### src/rtl/fetch_stage_reg.sv
// Fetch-to-decode pipeline register with stall/flush, a debug run/halt/step
// controller and a PC history ring readable by the debug unit.
module fetch_stage_reg #(
  parameter int unsigned PC_W    = 8,
  parameter int unsigned INSTR_W = 32,
  parameter int unsigned DEPTH   = 8,
  parameter int unsigned HIST_AW = 3
) (
  input  logic               clock,
  input  logic               reset,
  input  logic               debugReset,
  input  logic               debugMode,
  input  logic               debugStep,
  input  logic [7:0]         debugStepCount,
  input  logic               notEnable,
  input  logic               flush,
  input  logic               validIn,
  input  logic [PC_W-1:0]    pc,
  input  logic [INSTR_W-1:0] instr,
  output logic [PC_W-1:0]    pcOut,
  output logic [INSTR_W-1:0] instrOut,
  output logic               validOut,
  output logic               halted,
  input  logic [HIST_AW-1:0] histAddr,
  output logic [PC_W-1:0]    histPc,
  output logic [HIST_AW:0]   histCount
);

  localparam int unsigned CNT_W = 8;
  localparam logic [HIST_AW:0] HIST_FULL = (HIST_AW+1)'(DEPTH);

  typedef enum logic [1:0] {
    ST_RUN  = 2'd0,
    ST_HALT = 2'd1,
    ST_STEP = 2'd2
  } state_t;

  state_t             state_q, state_d;
  logic [CNT_W-1:0]   cnt_q, cnt_d;
  logic               adv_c;
  logic               hist_we_c;

  logic [PC_W-1:0]    hist_q [DEPTH];
  logic [HIST_AW-1:0] wrptr_q;
  logic [HIST_AW-1:0] rd_idx_c;

  assign adv_c     = ((state_q == ST_RUN) || (state_q == ST_STEP)) && !notEnable;
  assign hist_we_c = adv_c && validIn && !flush && !debugReset;

  // Debug controller next state; a flushed cycle never consumes a step.
  always_comb begin
    state_d = state_q;
    cnt_d   = cnt_q;
    if (debugReset) begin
      state_d = debugMode ? ST_HALT : ST_RUN;
      cnt_d   = '0;
    end else begin
      case (state_q)
        ST_RUN: begin
          if (debugMode) state_d = ST_HALT;
        end
        ST_HALT: begin
          if (!debugMode) begin
            state_d = ST_RUN;
          end else if (debugStep) begin
            state_d = ST_STEP;
            cnt_d   = (debugStepCount == 8'd0) ? 8'd1 : debugStepCount;
          end
        end
        ST_STEP: begin
          if (!debugMode) begin
            state_d = ST_RUN;
            cnt_d   = '0;
          end else if (adv_c && !flush) begin
            cnt_d = cnt_q - CNT_W'(1);
            if (cnt_q <= CNT_W'(1)) state_d = ST_HALT;
          end
        end
        default: begin
          state_d = ST_RUN;
          cnt_d   = '0;
        end
      endcase
    end
  end

  always_ff @(negedge clock or posedge reset) begin
    if (reset) begin
      state_q <= ST_RUN;
      cnt_q   <= '0;
      halted  <= 1'b0;
    end else begin
      state_q <= state_d;
      cnt_q   <= cnt_d;
      halted  <= (state_d == ST_HALT);
    end
  end

  // Pipeline register: debugReset > flush > advance > hold.
  always_ff @(negedge clock or posedge reset) begin
    if (reset) begin
      pcOut    <= '0;
      instrOut <= '0;
      validOut <= 1'b0;
    end else if (debugReset || flush) begin
      pcOut    <= '0;
      instrOut <= '0;
      validOut <= 1'b0;
    end else if (adv_c) begin
      pcOut    <= pc;
      instrOut <= instr;
      validOut <= validIn;
    end
  end

  // History ring; the pointer wraps naturally since DEPTH == 2**HIST_AW.
  always_ff @(negedge clock or posedge reset) begin
    if (reset) begin
      wrptr_q   <= '0;
      histCount <= '0;
      for (int i = 0; i < int'(DEPTH); i++) hist_q[i] <= '0;
    end else if (debugReset) begin
      wrptr_q   <= '0;
      histCount <= '0;
      for (int i = 0; i < int'(DEPTH); i++) hist_q[i] <= '0;
    end else if (hist_we_c) begin
      hist_q[wrptr_q] <= pc;
      wrptr_q         <= wrptr_q + HIST_AW'(1);
      if (histCount != HIST_FULL) histCount <= histCount + (HIST_AW+1)'(1);
    end
  end

  assign rd_idx_c = wrptr_q - HIST_AW'(1) - histAddr;
  assign histPc   = ({1'b0, histAddr} < histCount) ? hist_q[rd_idx_c] : '0;

endmodule

### config.mk
export PLATFORM = asap7
export DESIGN_NAME = fetch_stage_reg
export DESIGN_NICKNAME = d
export VERILOG_FILES = /design/src/rtl/fetch_stage_reg.sv
export SDC_FILE = /design/constraint.sdc
export NUM_CORES = 1
export LEC_CHECK = 0
export BUFFER_PORTS_ARGS = -buffer_cell BUFx2_ASAP7_75t_R
export CORE_MARGIN = 3
export CORE_UTILIZATION = 41
export CORNER = TC
export DETAILED_ROUTE_END_ITERATION = 10
export SLEW_MARGIN = 10
export SYNTH_ARGS = -nofsm -noshare
export SYNTH_HDL_FRONTEND = slang
export SYNTH_SLANG_ARGS = --single-unit
export TNS_END_PERCENT = 50
### constraint.sdc
# times in ps, capacitances in fF
create_clock -name clock -period 420 [get_ports clock]
set_input_delay 105 -clock clock [delete_from_list [all_inputs] [get_ports clock]]
set_output_delay 105 -clock clock [all_outputs]
set_load 0.5 [all_outputs]
==> results.ini <==
[timing]
rsz0062_at_grt = yes
worst_slew_pin_slew_ps = 80.22
fin_setup_tns_ps = -6607
report.final.slew_viol_count = 0
hold_viol = 0
relSlewSlack_pct = 74.93
setup_viol = 133
worst_slack_ps = -260.1
fin_skew_ps = 7.112

[critical_path]
cpMostUsedCell = XNOR2x2
endpoint_kind = primary output
path_buf_inv = 2
r2r-start = state_q[0]
reg2reg_to = hist_q[36]
crit_slowest_cell = DFFASRHQNx1
rrSetupSlack_ps = 118
crit_fanout = 8
cp.arrival_ps = 575
start_kind = flip-flop
path_cells = OR2x2 > FAx1 > XNOR2x2 > XNOR2x2 > INVx2 > AOI21x1 > AO22x1 > BUFx3
rr_worst_depth = 7
path_depth = 8
worst_ep_required_time_ps = 315
crit_type = reg -> out
critical_path.startpoint = wrptr_q[0]
critPathTopFamily = XOR/XNOR gates
slowest_delay_ps = 59

[clock_tree]
cts_buffers = 17
clock-sinks = 122
insertion_delay_ps = 96
root_buffer = BUFx4
htree_levels = 4
clk_pin_slew_ps = 10
cts_tree = built
cts_max_path_buffers = 2
holdBufCountCts = 0

[synthesis]
synth_flop_cell = DFFASRHQNx1
synth_cell_types = 33
ys_warn_count = 1
synth_common_cells = 122 x DFFASRHQNx1, 74 x NAND2x1, 66 x OA211x2, 62 x INVx1, 48 x AO22x1
synth.most_common_cell = DFFASRHQNx1
netlist_instances = 588
synthArstFlopShare_pct = 100.0
yosysSeqAreaShare_pct = 50.07
synth_largest_area_cell = DFFASRHQNx1
avgSynthCellArea_um2 = 0.1571
yosysTopAreaCellShare_pct = 50.07
syn_area_um2 = 92.36
synthTopCellsByArea = DFFASRHQNx1 50%, OA211x2 8.3%, NAND2x1 7.0%, AO22x1 6.8%, AOI211x1 3.0%
ys_seq_elements = 122

[pwr]
internal_power_w = 0.0005313
total_power_w = 0.0008621
ir_worst_vdd_uv = 2811
leakagePower_nw = 111.1
power_density_nw_per_um2 = 6569
pwr-share-clk_pct = 63.6
swShare_pct = 38.36
p_sw_w = 0.0003307
p_comb_share_pct = 12.5
seq_power_share_pct = 24.0

[floorplanning]
die_h_um = 21.01
core_area_um2 = 218.1
rows = 54
pin_count = 113
die_area_um2 = 441.4
fp.dieW_um = 21.01
start_util_pct = 42.35

[grt]
grt_overflow = 0
grt_max_degree = 52
track_usage_pct = 6.787
grt_pass1_vias = 7529
grt_pass1_wl_um = 3796

[outcome]
violations = negative setup slack
status = complete, but fails checks

[place]
portBuffers = 112
place_hpwl_um = 1750
place_area_um2 = 116.4
gp_congestion = 0.5458

[routing]
firstDrtPassIters = 4
vias_per_cell = 6.626
avgRoutedWirePerCell_um = 2.118
via_count = 7706
final_antenna_net_count = 0
first_iter_violations = 233
drcViolationCount = 0
finalWirelength_um = 2463

[min_path]
min_to = cnt_q[6]
hold_class = reg -> reg
worstHoldPathCells = 1
holdCritStartpoint = cnt_q[6]

[finish]
diodes = 0
area_growth_pct = 42.10
drive_gt1_share_pct = 38.20
nNetsFinal = 1102
design_area_um2 = 131.2
n_fill_cell = 1212

[job]
cap_violations = 0

registers in the layout (all words and copies together), names as in the netlist:
name / cells
state_q: 2
hist_q: 64
pcOut: 8
instrOut: 32
cnt_q: 8
wrptr_q: 3
validOut: 1
histCount: 4
power by group through the flow:
| stage | logic [W] | registers [W] | clock network [W] |
|---|---|---|---|
| after global routing | 0.000114 | 0.000207 | 0.000584 |
| final | 0.000107 | 0.000207 | 0.000548 |
| after global placement | 0.000101 | 0.000210 | 0.0000665 |
| after CTS | 0.000108 | 0.000207 | 0.000550 |
| after detailed placement | 0.000102 | 0.000210 | 0.0000665 |
| after floorplan | 0.0000666 | 0.000209 | 0.0000665 |
metal layers:
metal	GRT usage (%)	share of wire [%]	vias to the layer above	routed length (um)
M7	0	0	-	0
M6	0	0	0	0
M5	3.293	5.2	0	128
M4	5.536	17	124	411
M3	11.75	45	552	1101
M2	13.26	33	4183	821
M1	-	-	2847	-
layout make-up:
type                       instances  area, um2  share of cell area [%]
clock buffer                      19      4.243                   3.233
timing repair buffer             238      21.77                   16.59
multi-input combinational        357      39.31                   29.95
tap                              108      3.149                   2.399
inverter                          62      2.931                   2.233
sequential                       122      46.25                   35.24
clock inverter                   135      8.267                   6.299
tie                              122      5.336                   4.066
worst max-delay path by stage:
| stage | end | slack (ps) |
|---|---|---|
| finish | histPc[6] | -260 |
| global route | histPc[1] | -273 |
| CTS | histPc[1] | -264 |
| detailed placement | histPc[1] | -173 |
| global placement | histPc[2] | -167 |
| floorplan | histPc[0] | -214 |
cell usage in the layout (no fill, tap or decap), drive strengths merged, types with 4 or more instances in the layout:
cell and instances:
AO21 20, AOI21 6, BUF 257, AND4 4, INV 189, AND3 11
OA211 66, OAI22 6, OR4 13, AND2 20, OA21 10, XNOR2 6
OR2 19, OR3 5, CKINVDC 8, DFFASRHQN 122, AO22 48, OAI21 19
NAND2 74, TIEHI 122, AOI211 16
per-stage QoR:
stage	instances	hold slack [ps]	setup slack [ps]	util, %
global route	1163	63.07	-273.2	60.18
finish	1163	60.56	-260.1	60.18
detailed placement	1001	57.40	-172.8	53.39
CTS	1163	60.84	-263.8	60.13
floorplan	709	54.75	-214.2	-
global placement	1001	56.79	-166.5	53.39
cells by family after synthesis:
logic type | Yosys count | share of synthesized area [%]
AOI/OAI and AO/OA | 197 | 26.24
xor gates and xnor gates | 8 | 1.389
adders and majority gates | 1 | 0.2210
buffers and inverters | 109 | 7.498
DFF | 122 | 50.07
other | 1 | 0.04736
and+or+nand+nor | 150 | 14.54
timing repair:
| action | in CTS | in global routing |
|---|---|---|
| pin swaps | 17 | 2 |
| setup endpoints to repair | 128 | 129 |
| setup buffers | 6 | 0 |
| resized for setup | 77 | 2 |
| gates cloned | 4 | 0 |
(Power assumes the default switching activity.)
